--- src/rtl/systolic_mac_pe.sv ---
// Output-stationary systolic MAC processing element: forwards A east and B south,
// accumulates A*B locally, and unloads results through a per-row drain chain.
//
// state   | meaning
// S_IDLE  | accumulator holds 0, waiting for the first operand pair or drain
// S_ACC   | accumulating products of the current tile
// S_DRAIN | own result emitted, passing upstream results downstream
module systolic_mac_pe #(
  parameter int DATA_W = 32,
  parameter int ACC_W  = 64,
  parameter int SIGNED = 1,
  parameter int SAT    = 1
) (
  input  logic              i_clk,
  input  logic              i_rst,
  input  logic [DATA_W-1:0] i_a_in,
  input  logic              i_a_valid_in,
  input  logic [DATA_W-1:0] i_b_in,
  input  logic              i_b_valid_in,
  input  logic              i_clear,
  input  logic              i_drain,
  input  logic [ACC_W-1:0]  i_c_in,
  input  logic              i_c_valid_in,
  output logic [DATA_W-1:0] o_a_out,
  output logic              o_a_valid_out,
  output logic [DATA_W-1:0] o_b_out,
  output logic              o_b_valid_out,
  output logic [ACC_W-1:0]  o_c_out,
  output logic              o_c_valid_out,
  output logic              o_sat_flag,
  output logic              o_mac_err
);

  typedef enum logic [1:0] {S_IDLE, S_ACC, S_DRAIN} state_t;

  localparam int   EXT_W     = ACC_W + 1;
  localparam int   PAD_W     = EXT_W - 2*DATA_W;
  localparam logic IS_SIGNED = (SIGNED != 0);
  localparam logic DO_SAT    = (SAT != 0);

  state_t              r_state;
  logic [ACC_W-1:0]    r_acc;
  logic [DATA_W-1:0]   r_a_out, r_b_out;
  logic                r_a_valid, r_b_valid;
  logic [ACC_W-1:0]    r_c_out;
  logic                r_c_valid, r_sat, r_mac_err;

  logic [2*DATA_W-1:0] w_a_x, w_b_x, w_prod;
  logic [EXT_W-1:0]    w_prod_x, w_acc_x, w_sum;
  logic [ACC_W-1:0]    w_acc_next;
  logic                w_ovf, w_mac_fire;

  // Operands are pre-extended so one multiplier serves both signed and unsigned modes.
  assign w_a_x    = {{DATA_W{i_a_in[DATA_W-1] & IS_SIGNED}}, i_a_in};
  assign w_b_x    = {{DATA_W{i_b_in[DATA_W-1] & IS_SIGNED}}, i_b_in};
  assign w_prod   = w_a_x * w_b_x;
  assign w_prod_x = {{PAD_W{w_prod[2*DATA_W-1] & IS_SIGNED}}, w_prod};
  assign w_acc_x  = {r_acc[ACC_W-1] & IS_SIGNED, r_acc};
  assign w_sum    = w_acc_x + w_prod_x;

  assign w_mac_fire = i_a_valid_in & i_b_valid_in & (r_state != S_DRAIN);

  always_comb begin
    w_ovf      = IS_SIGNED ? (w_sum[ACC_W] ^ w_sum[ACC_W-1]) : w_sum[ACC_W];
    w_acc_next = w_sum[ACC_W-1:0];
    if (w_ovf && DO_SAT) begin
      if (!IS_SIGNED)
        w_acc_next = '1;
      else if (w_sum[ACC_W])
        w_acc_next = {1'b1, {(ACC_W-1){1'b0}}};
      else
        w_acc_next = {1'b0, {(ACC_W-1){1'b1}}};
    end
  end

  always_ff @(posedge i_clk) begin
    if (i_rst) begin
      r_state   <= S_IDLE;
      r_acc     <= '0;
      r_a_out   <= '0;
      r_a_valid <= 1'b0;
      r_b_out   <= '0;
      r_b_valid <= 1'b0;
      r_c_out   <= '0;
      r_c_valid <= 1'b0;
      r_sat     <= 1'b0;
      r_mac_err <= 1'b0;
    end else begin
      r_a_out   <= i_a_in;
      r_a_valid <= i_a_valid_in;
      r_b_out   <= i_b_in;
      r_b_valid <= i_b_valid_in;
      if (r_state == S_DRAIN) begin
        if (i_drain) begin
          r_c_out   <= i_c_in;
          r_c_valid <= i_c_valid_in;
        end else begin
          r_c_valid <= 1'b0;
          r_state   <= S_IDLE;
        end
        if (i_a_valid_in && i_b_valid_in)
          r_mac_err <= 1'b1;
      end else if (i_drain) begin
        // Drain entry takes priority over clear and any operand pair.
        r_c_out   <= r_acc;
        r_c_valid <= 1'b1;
        r_acc     <= '0;
        r_sat     <= 1'b0;
        r_state   <= S_DRAIN;
      end else begin
        r_c_valid <= 1'b0;
        if (i_clear) begin
          r_sat <= 1'b0;
          if (w_mac_fire) begin
            r_acc   <= w_prod_x[ACC_W-1:0];
            r_state <= S_ACC;
          end else begin
            r_acc   <= '0;
            r_state <= S_IDLE;
          end
        end else if (w_mac_fire) begin
          r_acc   <= w_acc_next;
          r_sat   <= r_sat | w_ovf;
          r_state <= S_ACC;
        end
      end
    end
  end

  assign o_a_out       = r_a_out;
  assign o_a_valid_out = r_a_valid;
  assign o_b_out       = r_b_out;
  assign o_b_valid_out = r_b_valid;
  assign o_c_out       = r_c_out;
  assign o_c_valid_out = r_c_valid;
  assign o_sat_flag    = r_sat;
  assign o_mac_err     = r_mac_err;

endmodule

--- config.mk ---
export PLATFORM = asap7
export DESIGN_NAME = systolic_mac_pe
export DESIGN_NICKNAME = d
export VERILOG_FILES = /design/src/rtl/systolic_mac_pe.sv
export SDC_FILE = /design/constraint.sdc
export NUM_CORES = 2
export LEC_CHECK = 0
export ABC_CLOCK_PERIOD_IN_PS = 3250
export BUFFER_PORTS_ARGS = -buffer_cell BUFx2_ASAP7_75t_R
export CAP_MARGIN = 20
export CORE_ASPECT_RATIO = 1.4
export CORE_MARGIN = 1.2
export CORE_UTILIZATION = 35
export CORNER = WC
export CTS_BUF_LIST = BUFx4_ASAP7_75t_R
export DETAILED_ROUTE_END_ITERATION = 6
export GPL_ROUTABILITY_DRIVEN = 0
export MAX_ROUTING_LAYER = M5
export SLEW_MARGIN = 5
export SYNTH_ARGS = -nofsm -noshare
export SYNTH_HDL_FRONTEND = slang
export SYNTH_SLANG_ARGS = --single-unit
--- constraint.sdc ---
# times in ps, capacitances in fF
create_clock -name i_clk -period 3250 [get_ports i_clk]
set_input_delay 487.5 -clock i_clk [delete_from_list [all_inputs] [get_ports i_clk]]
set_output_delay 487.5 -clock i_clk [all_outputs]
set_load 2 [all_outputs]
==> flow_summary.rst <==
.. list-table::
   :header-rows: 1

   * - Metric
     - Value
   * - Synthesized area per cell
     - about 0.11 um^2
   * - Share of synthesized registers carrying an async set or reset
     - 0
   * - Clock-pin slew of the registers on the worst-case setup and hold paths
     - ~52 ps
   * - Post-CTS Resized
     - 0
   * - Final-stage net count
     - about 8300
   * - Most instantiated cells after synthesis
     - 2100 x INVx1, 1127 x AND2x2, 1016 x FAx1
   * - Worst Setup Start Kind
     - primary input
   * - Total clock buffers created by CTS
     - 25
   * - Number of nets in the synthesized netlist
     - 8339
   * - Routed wirelength normalized by instance count
     - 2.46 um
   * - Worst path slowest cell
     - FAx1
   * - Cells after synthesis
     - 7188
   * - Unique cell type count in the Yosys netlist
     - 46
   * - Combined area of the multi-input logic cells
     - just under 600 um^2
   * - Reg area
     - 58.0 um^2
   * - Area fraction of the dominant cell type after synthesis
     - 0.271
   * - Site row count
     - 204
   * - CTS sink count
     - a little under 200
   * - Worst min-delay path class
     - flip-flop to flip-flop
   * - Remaining DRCs
     - 0
   * - Number of global-route vias before repair
     - approximately 53000
   * - TritonRoute pass-1 iters
     - 6
   * - Buffers inserted during post-CTS setup optimization
     - 0
   * - Register bit count reported by yosys
     - ~200
   * - Core area
     - about 2200 um^2
   * - Die height
     - 57.8 um
   * - Final-report hold violation count
     - 0
   * - Htree depth
     - 4
   * - Total Negative Setup Slacks
     - 0 ps
   * - Floorplan die area
     - 2420 um^2
   * - Primary flip-flop cell chosen by synthesis mapping
     - DFFHQNx1
   * - Placed Instances
     - between 7000 and 8000
   * - Number of diodes
     - 0
   * - Family with the most delay on the worst path
     - compound AO/OA/AOI/OAI gates
   * - Final setup violation count
     - 0
   * - Largest cells by area after synthesis
     - FAx1 27%, AND2x2 13%, INVx1 12%, DFFHQNx1 7.6%, XNOR2x2 6.4%
   * - DIE WIDTH
     - between 40 and 50 um
   * - Critical path capture point type
     - flip-flop
   * - Pin count of the biggest net entering global routing
     - between 70 and 80
   * - Effective utilization at floorplan
     - 0.352
   * - CTS tree
     - done
   * - Outcome
     - finished clean
   * - CTS Hold Buffers Added
     - 0
   * - Maximum buffer depth of the clock tree
     - 3
   * - Critical setup path kind
     - primary input to flip-flop
   * - Relative area change from synthesis to final layout
     - 2.20%
   * - Buf/Inv on CP
     - 10
   * - Unrepaired setup endpoints after global routing
     - false
   * - CP Data Arrival Time
     - about 2900 ps
   * - GRT overflow
     - 0
   * - Cell type contributing the most total cell area after synthesis
     - FAx1
   * - Cell Count, Final, Fillers Out
     - approximately 7700
   * - Setup clock skew after layout
     - ~16 ps
   * - Transition at the pin with the smallest max-transition slack
     - 279 ps
   * - Wire length of the first global-routing pass
     - a little under 30 mm
   * - Vias after detailed routing
     - roughly 54000
   * - Final Slew Violations
     - 0
   * - Top-level port count
     - approximately 270
   * - Part of the cycle the worst path needs
     - 0.844
   * - Critical Path RT
     - between 3000 and 4000 ps
   * - Count of fill cells added during filler insertion
     - approximately 11000
   * - MaxCap Viol Count
     - 0
   * - Final period demand of the worst path
     - between 2000 and 3000 ps
   * - Highest Clock Rate
     - between 0.3 and 0.4 GHz
   * - Largest stage delay on the critical path
     - approximately 210 ps
   * - Fraction of layout cells with a size suffix above 1
     - 0.371
   * - Master cell of the clock root buffer
     - BUFx4
   * - Register area share after synthesis
     - 0.0757
   * - Source-to-sink clock delay at the later pin of the worst-skew pair
     - 160 ps
   * - Headroom to the max-slew limit
     - 0.128
   * - Post-detailed-route via-to-cell ratio
     - 6.99
   * - Residual antenna-violating net count after detailed routing
     - 0
   * - Maximum fanout along the worst path
     - 23
   * - HPWL after DPL
     - approximately 16 mm
   * - Synth warn
     - 1
   * - First DRT Iteration DRCs
     - about 1400
   * - Min Hold Slack
     - 87.8 ps
   * - Count of port buffers added during placement
     - 267
   * - Final Routed Wirelength
     - between 15 and 20 mm
   * - Cell area after technology mapping
     - between 700 and 800 um^2
   * - GR Util All Layers
     - 0.124
   * - Count leader, synth
     - INVx1
## through the flow
step	util	setup WS [ps]	area, um^2
after CTS	0.360	528	783
after global placement	0.359	374	780
after floorplan	-	545	766
after detailed placement	0.359	346	780
final	0.360	508	783
after global routing	0.360	428	783
## layout make-up
cell class / instances / share of cell area
clock buffer: 26 / 0.00339
clock inverter: 6 / 0.000559
inverter: 2102 / 0.118
multi-input combinational: 4516 / 0.752
sequential: 199 / 0.0741
tap: 511 / 0.0190
timing repair buffer: 350 / 0.0335
## cell families after synthesis
logic type      synth area share
simple gates               0.241
compound gates             0.130
flops                     0.0757
fa+ha+maj                  0.299
xor+xnor                  0.0983
buf+inv                    0.156
## registers in the layout, indices dropped and copies added (netlist names)
| name | count |
|---|---|
| o_sat_flag | 1 |
| o_b_valid_out | 1 |
| o_a_out | 32 |
| o_c_out | 64 |
| r_state | 2 |
| o_c_valid_out | 1 |
| r_acc | 64 |
| o_b_out | 32 |
| o_mac_err | 1 |
| o_a_valid_out | 1 |
## metal layers
layer	part of all wire	wire length, um	global-route usage	up-vias
M6	0	0	-	0
M1	-	-	-	18952
M4	0.075	1430	0.0142	362
M7	0	0	-	-
M3	0.55	10400	0.219	2832
M2	0.33	6310	0.199	31777
M5	0.041	777	0.0249	0
## worst paths after layout
| kind | from | to | slack, ps | depth (start not counted) |
|---|---|---|---|---|
| min reg2reg | o_c_out[14]$_SDFFE_PP0P_ | o_c_out[14]$_SDFFE_PP0P_ | 88 | 1 |
| min | o_c_out[14]$_SDFFE_PP0P_ | o_c_out[14]$_SDFFE_PP0P_ | 88 | 1 |
| max reg2reg | r_acc[0]$_SDFFE_PP0P_ | r_acc[9]$_SDFFE_PP0P_ | 1945 | 22 |
| max | i_b_in[17] | r_acc[9]$_SDFFE_PP0P_ | 508 | 39 |
## placed cells by master (no fill, tap or decap), types with 124 or more instances in the layout
| cell type | netlist | final |
|---|---|---|
| AND2x2 | 1127 | 1127 |
| AND3x1 | 127 | 127 |
| AO21x1 | 128 | 127 |
| BUFx2 | 361 | 322 |
| DFFHQNx1 | 199 | 199 |
| FAx1 | 1016 | 1016 |
| INVx1 | 2100 | 2097 |
| MAJx2 | 168 | 168 |
| NAND2x1 | 357 | 357 |
| NOR2x1 | 124 | 124 |
| OA211x2 | 132 | 132 |
| OA21x2 | 178 | 178 |
| OR2x2 | 138 | 138 |
| XNOR2x2 | 307 | 307 |
| XOR2x2 | 155 | 155 |
Power is left out: the tool's default activity adds up to more than one toggle a clock period on the data nets, which glitch-free logic cannot reach.
